<file path="config.mk">
export PLATFORM = asap7
export DESIGN_NAME = vx_wb_arbiter
export DESIGN_NICKNAME = d
export VERILOG_FILES = /design/src/rtl/vx_wb_arbiter.sv
export SDC_FILE = /design/constraint.sdc
export NUM_CORES = 1
export LEC_CHECK = 0
export BUFFER_PORTS_ARGS = -buffer_cell BUFx2_ASAP7_75t_R
export CELL_PAD_IN_SITES_DETAIL_PLACEMENT = 1
export CELL_PAD_IN_SITES_GLOBAL_PLACEMENT = 2
export CORE_AREA = 1.2 1.2 30.2 30.4
export CORNER = BC
export CTS_CLUSTER_SIZE = 20
export DETAILED_ROUTE_END_ITERATION = 16
export DIE_AREA = 0 0 31.4 31.6
export PLACE_DENSITY = 0.91
export SLEW_MARGIN = 5
export SYNTH_ARGS = -nofsm -noshare
export SYNTH_HDL_FRONTEND = slang
export SYNTH_SLANG_ARGS = --single-unit
</file>
<file path="constraint.sdc">
# times in ps, capacitances in fF
create_clock -name clk -period 650 [get_ports clk]
set_input_delay 65 -clock clk [delete_from_list [all_inputs] [get_ports clk]]
set_output_delay 65 -clock clk [all_outputs]
set_load 1 [all_outputs]
</file>
<file path="src/rtl/vx_wb_arbiter.sv">
// Writeback bus master: round-robin arbitration over commit ports with atomic
// sop..eop bursts, feeding a registered one-beat-per-cycle writeback bus.
module vx_wb_arbiter #(
  parameter int NUM_INPUTS  = 4,
  parameter int NUM_THREADS = 4,
  parameter int XLEN        = 32,
  parameter int NR_BITS     = 6,
  parameter int UUID_WIDTH  = 1,
  parameter int ISSUE_WIS_W = 2,
  parameter int CU_WIS_W    = 2,
  parameter int DATAW       = UUID_WIDTH + ISSUE_WIS_W + NUM_THREADS + XLEN + NR_BITS
                              + NUM_THREADS * XLEN + 2 + CU_WIS_W
) (
  input  logic                        clk,
  input  logic                        reset,
  input  logic [NUM_INPUTS-1:0]       in_valid,
  input  logic [NUM_INPUTS*DATAW-1:0] in_data,
  output logic [NUM_INPUTS-1:0]       in_ready,
  output logic                        wb_valid,
  output logic [DATAW-1:0]            wb_data,
  output logic [31:0]                 perf_stalls,
  output logic                        proto_err
);

  localparam int IDX_W = (NUM_INPUTS > 1) ? $clog2(NUM_INPUTS) : 1;

  typedef enum logic {
    ST_IDLE   = 1'b0,
    ST_LOCKED = 1'b1
  } state_e;

  state_e                state_q, state_d;
  logic [IDX_W-1:0]      lock_idx_q, lock_idx_d;
  logic [IDX_W-1:0]      rr_ptr_q, rr_ptr_d;
  logic                  wb_valid_q, wb_valid_d;
  logic [DATAW-1:0]      wb_data_q, wb_data_d;
  logic [31:0]           perf_stalls_q, perf_stalls_d;
  logic                  proto_err_q, proto_err_d;

  logic [NUM_INPUTS-1:0] ready_s;
  logic [IDX_W-1:0]      grant_idx_s;
  logic [IDX_W-1:0]      cand_s;
  logic                  found_s;
  logic                  hit_s;
  logic                  fire_s;
  logic                  stall_s;
  logic [DATAW-1:0]      grant_data_s;
  logic                  sop_s;
  logic                  eop_s;

  function automatic logic [IDX_W-1:0] next_idx(input logic [IDX_W-1:0] idx);
    if (idx == IDX_W'(NUM_INPUTS - 1)) begin
      next_idx = {IDX_W{1'b0}};
    end else begin
      next_idx = idx + IDX_W'(1);
    end
  endfunction

  // Grant selection: locked port while a burst is open, else first valid from rr_ptr.
  always_comb begin
    ready_s     = {NUM_INPUTS{1'b0}};
    grant_idx_s = rr_ptr_q;
    cand_s      = rr_ptr_q;
    found_s     = 1'b0;
    hit_s       = 1'b0;
    if (!reset) begin
      ready_s = {NUM_INPUTS{1'b0}};
    end else if (state_q == ST_LOCKED) begin
      grant_idx_s          = lock_idx_q;
      ready_s[lock_idx_q]  = 1'b1;
    end else begin
      for (int i = 0; i < NUM_INPUTS; i++) begin
        hit_s       = ~found_s & in_valid[cand_s];
        grant_idx_s = hit_s ? cand_s : grant_idx_s;
        found_s     = found_s | hit_s;
        cand_s      = next_idx(cand_s);
      end
      ready_s[grant_idx_s] = found_s;
    end
  end

  assign fire_s       = |(in_valid & ready_s);
  assign stall_s      = |(in_valid & ~ready_s);
  assign grant_data_s = in_data[grant_idx_s*DATAW +: DATAW];
  assign sop_s        = grant_data_s[CU_WIS_W+1];
  assign eop_s        = grant_data_s[CU_WIS_W];

  // Next-state: burst lock tracking, pointer update, protocol checks, output beat.
  always_comb begin
    state_d       = state_q;
    lock_idx_d    = lock_idx_q;
    rr_ptr_d      = rr_ptr_q;
    proto_err_d   = proto_err_q;
    wb_valid_d    = fire_s;
    wb_data_d     = fire_s ? grant_data_s : wb_data_q;
    perf_stalls_d = (stall_s && (perf_stalls_q != 32'hFFFF_FFFF)) ? perf_stalls_q + 32'd1
                                                                   : perf_stalls_q;
    if (fire_s) begin
      case (state_q)
        ST_IDLE: begin
          rr_ptr_d    = next_idx(grant_idx_s);
          proto_err_d = proto_err_q | ~sop_s;
          if (sop_s && !eop_s) begin
            state_d    = ST_LOCKED;
            lock_idx_d = grant_idx_s;
          end else begin
            state_d = ST_IDLE;
          end
        end
        ST_LOCKED: begin
          // A stray sop inside a burst is flagged but its eop still decides the lock.
          proto_err_d = proto_err_q | sop_s;
          if (eop_s) begin
            state_d  = ST_IDLE;
            rr_ptr_d = next_idx(lock_idx_q);
          end else begin
            state_d = ST_LOCKED;
          end
        end
        default: begin
          state_d = ST_IDLE;
        end
      endcase
    end else begin
      state_d = state_q;
    end
  end

  // State and output registers.
  always_ff @(posedge clk or negedge reset) begin
    if (!reset) begin
      state_q       <= ST_IDLE;
      lock_idx_q    <= {IDX_W{1'b0}};
      rr_ptr_q      <= {IDX_W{1'b0}};
      wb_valid_q    <= 1'b0;
      wb_data_q     <= {DATAW{1'b0}};
      perf_stalls_q <= 32'd0;
      proto_err_q   <= 1'b0;
    end else begin
      state_q       <= state_d;
      lock_idx_q    <= lock_idx_d;
      rr_ptr_q      <= rr_ptr_d;
      wb_valid_q    <= wb_valid_d;
      wb_data_q     <= wb_data_d;
      perf_stalls_q <= perf_stalls_d;
      proto_err_q   <= proto_err_d;
    end
  end

  assign in_ready    = ready_s;
  assign wb_valid    = wb_valid_q;
  assign wb_data     = wb_data_q;
  assign perf_stalls = perf_stalls_q;
  assign proto_err   = proto_err_q;

endmodule

</file>
==> run summary, run 1 <==
M4 WL post-DR: 1720 um
cell taking the most area after synthesis: DFFASRHQNx1
pwr dens: 12700 nW/um^2
PostCTS Resize Cnt: 0
wl on M2: 3370 um
warnings from Yosys: 1
TNS Setup: 0 ps
Ports: 929
Crit path largest cell delay: 103 ps
Area growth syn-to-layout: 33.3%
Synth Register Bits: 216
wire length per cell: 3.39 um
most common cell in the netlist: AO21x1
CTS Buf Count: 15
worst hold path class: input port to asynchronous set/reset pin
NetSw: 1.60 mW
grt total ovfl: 0
Final Slew Violations: 0
Area contributors post-synth: DFFASRHQNx1 35%, AO21x1 13%, AND3x1 13%
RePlAce Congestion: 0.638
status: completed
CP Cell Sequence: INVx1 > AO32x1 > AOI221x1 > AO21x2 > NAND2x2 > BUFx6f > OA211x2 > AO21x1
unrepaired setup endpoints after global routing: false
fmax: 2160 MHz
Worst slew margin: 0.275%
crit path capture type: register
Fillers: 5417
diode count: 0
internal power: 2.37 mW
Pre-antenna DRT Iters: 5
vias in the first global route: 23200
I/O Buffers: 928
Core Area: 836 um^2
max-cap violations: 0
Crit-path slowest cell: NAND2x2
Reg power frac: 23.6%
Fin Hold WS: 9.64 ps
Clk network pwr share: 10.4%
synth unique cells: 37
first-iteration detailed-routing DRC count: 1150
crit-path leading delay family: compound AO/OA/AOI/OAI gates
M3 WL: 4530 um
Syn Area/Cell: 0.125 um^2
CTS tree: done
Setup CP Type: register to register
pin count of the biggest net entering global routing: 125
Routed Antenna Nets: 0
first-pass GRT wire length: 15000 um
sequential area share after synthesis: 34.8%
routed wire length: 10600 um
Fin. Hold Viols: 0
Cells after Synth: 1886
count of standard-cell rows: 107
Mapped Area: 235 um^2
Worst-Margin Slew: 319 ps
fin crit share: 71.1%
htree depth: 1
minimum clock period: 462 ps
Worst Skew: 5.19 ps
die extent in x: 31.4 um
fin nets: 3564
worst path required time: 699 ps
Post-synth top cells: 363 x AO21x1, 357 x AND3x1, 222 x INVx1
Setup crit start kind: register
DP Wirelength: 8050 um
combinational share of power: 66.0%
die area: 992 um^2
clock buffer depth: 3
Yosys top cell area share: 34.8%
Worst-path clk slew: 15 ps
Vias/cell: 8.02
final setup fails: 0
clk sinks: 216
Worst Path Max Fanout: 58
clock latency on the worst-skew pair: 66 ps
drt drc: 0
CTS root buffer: BUFx8
Die Ht: 31.6 um
total track usage: 12.1%
worst path bufs/invs: 2
leakage: 161 nW
Peak supply drop: 3080 uV
ys flop type: DFFASRHQNx1
FFs w/ async S/R, synth: 100%
Initial Utilization: 28.2%
Sw Ratio: 40.3%
arrival time worst endpoint: 511 ps
vias: 25000
share of layout cells above drive strength 1: 42.5%
timing repair:
| item | CTS | global route |
|---|---|---|
| setup buffers | 0 | 0 |
| setup endpoints to repair | 0 | 0 |
| hold endpoints to repair | 17 | 0 |
| hold buffers | 1 | 0 |
routing by layer:
layer	GRT usage (%)	vias to the layer above	share of wire (%)
M6	0	2	0.028
M2	24.9	13200	32
M1	-	8657	-
M5	5.93	14	8.9
M7	0	-	0.028
M3	22.1	2538	43
M4	7.04	643	16
sequential cells by signal (all words and copies together), names as in the netlist:
signal and flops:
state_q 1, perf_stalls 32, proto_err 1, wb_valid 1, lock_idx_q 2, wb_data 177, rr_ptr_q 2
worst register-to-register path: cells and delay by family, from the launching register on:
| kind | cells | stage delay, ps |
|---|---|---|
| DFF | 1 | 64 |
| and+or+nand+nor | 1 | 122 |
| buffers and inverters | 2 | 63 |
| AOI/OAI and AO/OA | 5 | 197 |
area by class of cell:
type                    count  area [um^2]  share of cell area (%)
flip-flops and latches    216         81.9                    26.1
clock buffers              20         5.16                    1.65
multi-input cells        1220          127                    40.5
repair buffers            958         72.2                    23.0
inverters                 223         9.78                    3.12
clock inverters             2        0.423                   0.135
tie cells                 216         9.45                    3.01
well taps                 268         7.81                    2.49
worst paths after layout:
kind	end	slack [ps]	from	cells after the start
worst max-delay path	wb_data[16]	188	rr_ptr_q[1]	8
worst min-delay path	wb_data[6]	10	reset	2
worst max register to register	wb_data[16]	188	rr_ptr_q[1]	8
worst min register to register	perf_stalls[31]	38	perf_stalls[31]	1
max in group asynchronous	perf_stalls[13]	448	reset	4
min in group clk	lock_idx_q[1]	30	in_data[356]	3
layout by cell type, fill, tap and decap left out, types with 11 or more instances in the layout:
cell	Yosys	layout
BUFx2	202	930
AO21x1	363	362
AND3x1	357	357
INVx1	222	222
DFFASRHQNx1	216	216
TIEHIx1	1	216
AO221x1	180	180
OA211x2	175	175
AND2x2	20	20
BUFx16f	0	17
OR4x1	16	16
XNOR2x1	15	15
BUFx6f	3	13
BUFx3	20	11
power groups by stage:
stage                     sequential (mW)  combinational [mW]  clock [mW]
after floorplan                     0.921                1.99           0
after global placement              0.946                2.53           0
after detailed placement            0.949                2.56           0
after CTS                           0.939                2.57       0.423
after global routing                0.947                2.73       0.438
final                               0.936                2.62       0.414
cells by family (layout without fill, tap and decap cells):
group                  Yosys count  in the layout  synth area share (%)
flip-flops                     216            216                  34.8
AND/OR/NAND/NOR                442            442                  16.8
XOR/XNOR                        25             25                  1.80
buffers and inverters          449           1203                  11.4
AO/OA/AOI/OAI                  753            753                  35.2
other                            1            216                0.0186
through the flow:
| step | utilization, % | instance area, um^2 | setup WS (ps) | total power, mW | cells |
|---|---|---|---|---|---|
| after global routing | 37.5 | 314 | 169 | 4.11 | 3123 |
| after floorplan | - | 245 | 344 | 2.92 | 2101 |
| after detailed placement | 36.6 | 306 | 192 | 3.51 | 3095 |
| final | 37.5 | 314 | 188 | 3.97 | 3123 |
| after global placement | 36.6 | 306 | 194 | 3.48 | 3095 |
| after CTS | 37.3 | 312 | 204 | 3.93 | 3118 |
Note: power is estimated with default switching activity, not from simulation.
==> run 2: changes to the inputs <==
Settings changed: ABC_AREA set to 1, CORE_AREA 1.2 1.2 30.2 30.4 to unset, CORE_MARGIN set to 1.2, CORE_UTILIZATION set to 29, DIE_AREA 0 0 31.4 31.6 to unset, PLACE_DENSITY 0.91 to 0.92.
Clock period 650 ps to 430 ps, I/O delays scaled along.
==> run 2 against run 1 <==
Against the previous run: the run now ends with negative setup slack unresolved; register-to-register slack lost 220 ps; hold slack gained 4.5 ps; largest cell class unchanged; die area grew 7.1%; flip-flop and latch count is the same; via count grew 3.6%; final area grew 11%.
==> run summary, run 2 <==
status: finished, violations left
violated checks: negative setup slack
vias in the first global route: 24700 (+6.7%)
utilization after layout: 38.5% (+0.95 points)
first-iteration detailed-routing DRC count: 527 (-54%)
NetSw: 3.65 mW (+130%)
count of standard-cell rows: 111 (+3.7%)
Fin. Hold Viols: 0 (unchanged)
most common cell in the netlist: AO21x1
Ports: 929 (unchanged)
max FFs per register: 177 (unchanged)
Fillers: 6200 (+14%)
first-pass GRT wire length: 15600 um (+4.1%)
Worst Skew: 4.92 ps (-0.264 ps)
Post-DP Area: 341 um^2 (+11%)
total track usage: 11.9% (-0.24 points)
Core Area: 903 um^2 (+8.0%)
die extent in x: 32.6 um (+3.8%)
final setup fails: 51 (+51)
DP Wirelength: 8670 um (+7.7%)
Worst R2R Path Depth: 18 (+10)
I/O Buffers: 928 (unchanged)
Pre-antenna DRT Iters: 4 (-1)
clock buffer depth: 3 (unchanged)
sequential area share after synthesis: 31.0% (-3.8 points)
Non-Filler Instances: 3650 (+17%)
Area contributors post-synth: DFFASRHQNx1 31%, AO21x1 18%, AND3x1 12%
diode count: 0 (unchanged)
Worst-Margin Slew: 285 ps (-34.5 ps)
crit path capture type: register
Hold Path Cell Cnt: 5
Setup CP Type: register to register
pwr dens: 24100 nW/um^2 (+91%)
combinational share of power: 77.4% (+11 points)
Cells after Synth: 2344 (+24%)
Hold Path Sink: perf_stalls[31]
pre-CTS setup slack: 21.0 ps (-171 ps)
Finished Cell Area: 347 um^2 (+11%)
final worst setup slack: -29.2 ps (-217 ps)
most common cell after layout, fill and taps aside: BUFx2
worst hold path class: input port to register
Worst-path clk slew: 14 ps (-2 ps)
htree depth: 1 (unchanged)
Worst slew margin: 11.0% (+11 points)
Sw Ratio: 43.5% (+3.2 points)
cell taking the most area after synthesis: DFFASRHQNx1
Mapped Area: 265 um^2 (+12%)
pin count of the biggest net entering global routing: 114 (-8.8%)
Setup crit start kind: register
Clk network pwr share: 7.4% (-3.0 points)
fin nets: 4081 (+15%)
R2R Setup Slk: -29 ps (-217 ps)
drt drc: 0 (unchanged)
vias: 25900 (+3.6%)
CTS root buffer: BUFx8
fin crit share: 107% (+36 points)
die area: 1060 um^2 (+7.1%)
origin of the critical flop-to-flop path: rr_ptr_q[0]
share of layout cells above drive strength 1: 47.7% (+5.2 points)
wire length per cell: 3.01 um (-11%)
Initial Utilization: 29.3% (+1.1 points)
Final Slew Violations: 0 (unchanged)
Post-synth top cells: 542 x AO21x1, 362 x AND3x1, 360 x AND2x2
placed insts: 3620 (+17%)
Reg power frac: 15.2% (-8.4 points)
warnings from Yosys: 1 (unchanged)
minimum clock period: 459 ps (-2.78 ps)
arrival time worst endpoint: 519 ps (+7 ps)
clk sinks: 216 (unchanged)
fmax: 2180 MHz (+0.60%)
max-cap violations: 0 (unchanged)
routed wire length: 11000 um (+3.9%)
most frequent cells in the layout: 931 x BUFx2, 542 x AO21x1, 362 x AND3x1
Worst Path Max Fanout: 62 (+6.9%)
clock latency on the worst-skew pair: 66 ps (about the same)
Vias/cell: 7.11 (-11%)
CTS tree: done
leakage: 203 nW (+26%)
RePlAce Congestion: 0.579 (-9.3%)
synth unique cells: 30 (-19%)
Reg-to-Reg End: wb_data[76]
Syn Area/Cell: 0.113 um^2 (-9.6%)
Area growth syn-to-layout: 31.3%
worst path required time: 489 ps (-210 ps)
FFs w/ async S/R, synth: 100% (unchanged)
grt total ovfl: 0 (unchanged)
Yosys top cell area share: 31.0% (-3.8 points)
internal power: 4.74 mW (+100%)
Die Ht: 32.6 um (+3.2%)
ys flop type: DFFASRHQNx1
Peak supply drop: 9230 uV (+200%)
CTS Buf Count: 15 (unchanged)
min-delay src: in_valid[0]
Synth Register Bits: 216 (unchanged)
Routed Antenna Nets: 0 (unchanged)
==> run 2: cell types whose count changed in the layout (fill, tap and decap cells not counted), sizes merged, moves of 17 or more <==
cell,before,now
AND2,20,360
NOR2,6,69
NAND2,6,49
AO21,363,542
BUF,978,1014
AO221,180,0
INV,224,251
OA211,175,0
AOI21,5,26
XNOR2,25,1
OAI21,10,30
XOR2,0,28
OA21,5,177
OR4,19,2
==> run 2: critical path, cell delays in order, from the launching register on <==
cell,delay (ps)
DFFASRHQNx1,50
BUFx6f,24
INVx3,15
NOR2x1,14
NOR2x1,14
NAND2x1,12
NAND2x2,15
NOR3x1,19
NAND2x2,20
NAND2x1,13
NAND2x1,15
OAI21x1,15
BUFx6f,21
BUFx6f,19
BUFx12f,42
AND3x1,13
OA21x2,17
AO21x1,17
AO21x1,16
==> run 2: through the flow <==
step	TNS (ps)	hold slack [ps]	total power [mW]
3_5_place_dp	0	37.3	7.70
2_1_floorplan	0	26.1	6.60
5_1_grt	-548	11.4	8.72
3_3_place_gp	0	37.4	7.65
6_report	-820	14.2	8.39
4_1_cts	0	6.66	8.33
==> run 2: repair_timing <==
item                                    CTS  global route
hold buffers                              3             0
setup buffers                             0             4
endpoints found under the setup margin    0           145
gates resized for setup                   0            12
hold endpoints to repair                  5             0
==> run 2: worst max path at each step <==
stage | startpoint | end | slack (ps) | cells after the start
finish | rr_ptr_q[0] | wb_data[76] | -29 | 18
global placement | rr_ptr_q[0] | wb_data[40] | 24 | 17
CTS | rr_ptr_q[0] | wb_data[167] | 20 | 18
floorplan | rr_ptr_q[0] | rr_ptr_q[0] | 93 | 20
global route | rr_ptr_q[0] | wb_data[52] | -25 | 18
detailed placement | rr_ptr_q[0] | wb_data[44] | 21 | 17
==> run 2: metal layers <==
layer / routed length [um] / up-vias / track usage [%] / part of all wire, %
M7: 0 / - / 0 / 0
M6: 0 / 0 / 0 / 0
M5: 967 / 6 / 5.90 / 8.8
M4: 1470 / 620 / 6.42 / 13
M3: 4720 / 1826 / 21.8 / 43
M2: 3820 / 13900 / 24.6 / 35
M1: - / 9590 / - / -
==> run 2: cell families (layout without fill, tap and decap cells) <==
family	count (synthesis)	count (layout)	share of synthesized area (%)
DFF	216	216	31.0
xor gates and xnor gates	29	29	1.76
other	1	216	0.0165
AOI/OAI and AO/OA	777	777	27.3
and+or+nand+nor	869	869	29.7
buffers and inverters	452	1265	10.3
==> run 2: cell type report <==
type | count | area [um^2] | area share (%)
tie cells | 216 | 9.45 | 2.72
flip-flops and latches | 216 | 81.9 | 23.6
clock inverters | 3 | 0.277 | 0.0797
clock buffers | 19 | 4.97 | 1.43
well taps | 278 | 8.11 | 2.33
repair buffers | 995 | 76.1 | 21.9
inverters | 248 | 11.0 | 3.17
multi-input cells | 1675 | 156 | 44.8
==> run 2: power by group through the flow <==
stage          Combinational (mW)  Sequential [mW]  Clock [mW]
2_1_floorplan                5.33             1.28           0
3_3_place_gp                 6.36             1.29           0
4_1_cts                      6.42             1.28       0.633
6_report                     6.49             1.28       0.622
3_5_place_dp                 6.40             1.29           0
5_1_grt                      6.78             1.29       0.653
==> run 3: changes to the inputs <==
==> constraint.sdc (replaced) <==
# times in ps, capacitances in fF
create_clock -name clk -period 430 [get_ports clk]
set_input_delay 21.5 -clock clk [delete_from_list [all_inputs] [get_ports clk]]
set_output_delay 21.5 -clock clk [all_outputs]
set_load 1 [all_outputs]
==> run 3 against run 2 <==
Against the previous run: the run now ends clean; fmax is 7.5% higher; sequential power about the same; flip-flop and latch count is the same; register-to-register slack gained 32 ps; wire length is 4.8% higher; clock skew is 1.6 ps higher; via count increased by 8.8%; critical path type unchanged.
==> run summary, run 3 (synthesized netlist as in run 2, its figures left out) <==
Fin. Hold Viols: 0 (unchanged)
pin count of the biggest net entering global routing: 87 (-24%)
worst path bufs/invs: 5 (unchanged)
CP Launch Point: rr_ptr_q[0]
Routed Antenna Nets: 0 (unchanged)
first-pass GRT wire length: 16500 um (+6.2%)
crit-path leading delay family: simple AND/OR/NAND/NOR gates
Power Total: 8.86 mW (+5.6%)
fin nets: 4508 (+10%)
Setup CP Type: register to register
Fillers: 6570 (+6.0%)
status: completed
utilization after layout: 41.9% (+3.5 points)
CP Cell Sequence: BUFx6f > BUFx3 > AND2x2 > OAI21x1 > NAND2x2 > NOR3x1 > NAND2x2 > NAND2x1 > NAND2x1 > OAI21x1 > BUFx6f > BUFx6f > AND3x1 > AO21x1 > BUFx2 > AO21x1 > AO21x1
Reg-to-Reg End: wb_data[126]
fin crit share: 99.3% (-7.5 points)
vias in the first global route: 27000 (+9.1%)
Pre-antenna DRT Iters: 6 (+2)
Sw Ratio: 42.8% (-0.67 points)
NetSw: 3.79 mW (+4.0%)
M3 usage: 24.1% (+2.3 points)
arrival time worst endpoint: 476 ps (-43 ps)
worst hold path class: input port to register
Final Slew Violations: 0 (unchanged)
CTS root buffer: BUFx8
routed wire length: 11500 um (+4.8%)
vias: 28200 (+8.8%)
fmax: 2340 MHz (+7.5%)
max-cap violations: 0 (unchanged)
minimum clock period: 427 ps (-32.1 ps)
die extent in x: 32.6 um (unchanged)
internal power: 5.07 mW (+6.9%)
htree depth: 1 (unchanged)
diode count: 0 (unchanged)
Clk network pwr share: 7.3% (about the same)
Worst Path Max Fanout: 64 (+3.2%)
first-iteration detailed-routing DRC count: 625 (+19%)
GR peak layer: M2
final worst setup slack: 2.95 ps (+32.1 ps)
Worst setup endpoint: wb_data[126]
min-delay src: in_data[318]
count of standard-cell rows: 111 (unchanged)
clk sinks: 216 (unchanged)
Vias/cell: 6.92 (-2.6%)
area of the multi-input gates: 156 um^2 (+0.11%)
Worst slew margin: 35.6% (+25 points)
drt drc: 0 (unchanged)
Worst-path clk slew: 15 ps (about the same)
CTS tree: done
Core Area: 903 um^2 (unchanged)
pwr dens: 23400 nW/um^2 (-3.1%)
Worst-Margin Slew: 206 ps (-78.7 ps)
total track usage: 12.5% (+0.61 points)
max FFs per register: 177 (unchanged)
I/O Buffers: 928 (unchanged)
Worst Skew: 6.54 ps (+1.62 ps)
Die Ht: 32.6 um (unchanged)
Crit-path slowest cell: DFFASRHQNx1
combinational share of power: 78.3% (+0.9 points)
Worst R2R Path Depth: 17 (-1)
Reg power frac: 14.4% (-0.8 points)
Area growth syn-to-layout: 43.2%
Worst path depth: 17 (-1)
grt total ovfl: 0 (unchanged)
share of layout cells above drive strength 1: 53.6% (+5.9 points)
grt M2 use: 25.7% (+1.0 points)
Crit path largest cell delay: 63 ps (+12 ps)
CTS Buf Count: 15 (unchanged)
Peak supply drop: 5780 uV (-37%)
worst path required time: 479 ps (-10 ps)
clock buffer depth: 3 (unchanged)
clock latency on the worst-skew pair: 67 ps (+2 ps)
most frequent cells in the layout: 1350 x BUFx2, 542 x AO21x1, 362 x AND3x1
Storage cell area: 81.9 um^2 (unchanged)
die area: 1060 um^2 (unchanged)
TNS Setup: 0 ps (+820 ps)
crit path capture type: register
Setup crit start kind: register
Initial Utilization: 29.3% (unchanged)
pre-CTS setup slack: 12.6 ps (-8.40 ps)
R2R Setup Slk: 3 ps (+32 ps)
M4 Use GR: 5.93% (-0.49 points)
RePlAce Congestion: 0.593 (+2.5%)
DP Wirelength: 8640 um (-0.39%)
Ports: 929 (unchanged)
most common cell after layout, fill and taps aside: BUFx2
final setup fails: 0 (-100%)
wire length per cell: 2.82 um (-6.3%)
origin of the critical flop-to-flop path: rr_ptr_q[0]
leakage: 222 nW (+9.2%)
[run 3: changes by cell type in the layout (fill, tap and decap cells not counted), sizes merged]
cell  before   now
BUF     1014  1444
INV      251   250
[run 3: cell type report]
type	instances	share of cell area [%]
Clock buffer	22	1.44
Clock inverter	2	0.0500
Inverter	248	2.91
Multi-Input combinational cell	1675	41.1
Sequential cell	216	21.6
Tap cell	278	2.14
Tie cell	216	2.49
Timing Repair Buffer	1422	28.2
[run 3: power groups by stage]
stage,sequential [mW],clock [mW],combinational (mW)
3_5_place_dp,1.30,0,6.40
4_1_cts,1.28,0.662,6.86
2_1_floorplan,1.28,0,5.33
5_1_grt,1.29,0.682,7.24
6_report,1.28,0.649,6.93
3_3_place_gp,1.29,0,6.37
[run 3: worst reg2reg max path, delay by kind of cell, from the launching register on]
| family | cells | stage delay (ps) |
|---|---|---|
| and+or+nand+nor | 7 | 182 |
| AOI/OAI and AO/OA | 5 | 70 |
| buffers and inverters | 5 | 97 |
| DFF | 1 | 63 |
[run 3: timing repair]
item | in CTS | in global routing
setup buffers | 0 | 12
resized for setup | 0 | 12
hold endpoints to repair | 219 | 5
endpoints found under the setup margin | 0 | 128
hold buffers | 420 | 1
[run 3: how the worst min path moves through the flow]
| stage | cells past startpoint | endpoint | slack (ps) |
|---|---|---|---|
| finish | 5 | wb_data[141] | 6 |
| detailed placement | 1 | perf_stalls[31] | 37 |
| global placement | 1 | perf_stalls[31] | 37 |
| floorplan | 0 | lock_idx_q[0] | 5 |
| CTS | 5 | wb_data[145] | 0.01 |
| global route | 5 | wb_data[148] | 2 |
[run 3: per-layer routing]
metal	wire length, um	vias up	share of wire [%]
M2	3860	15000	34
M5	895	8	7.8
M4	1530	643	13
M1	-	10400	-
M7	0	-	0
M3	5220	2181	45
M6	2	0	0.017
[run 3: per-stage QoR]
step / hold slack [ps] / instance area (um^2) / cells
6_report: 5.52 / 379 / 4079
5_1_grt: 1.88 / 379 / 4079
4_1_cts: 0.0120 / 377 / 4066
3_5_place_dp: 37.4 / 341 / 3622
3_3_place_gp: 36.9 / 341 / 3622
2_1_floorplan: 4.60 / 274 / 2559
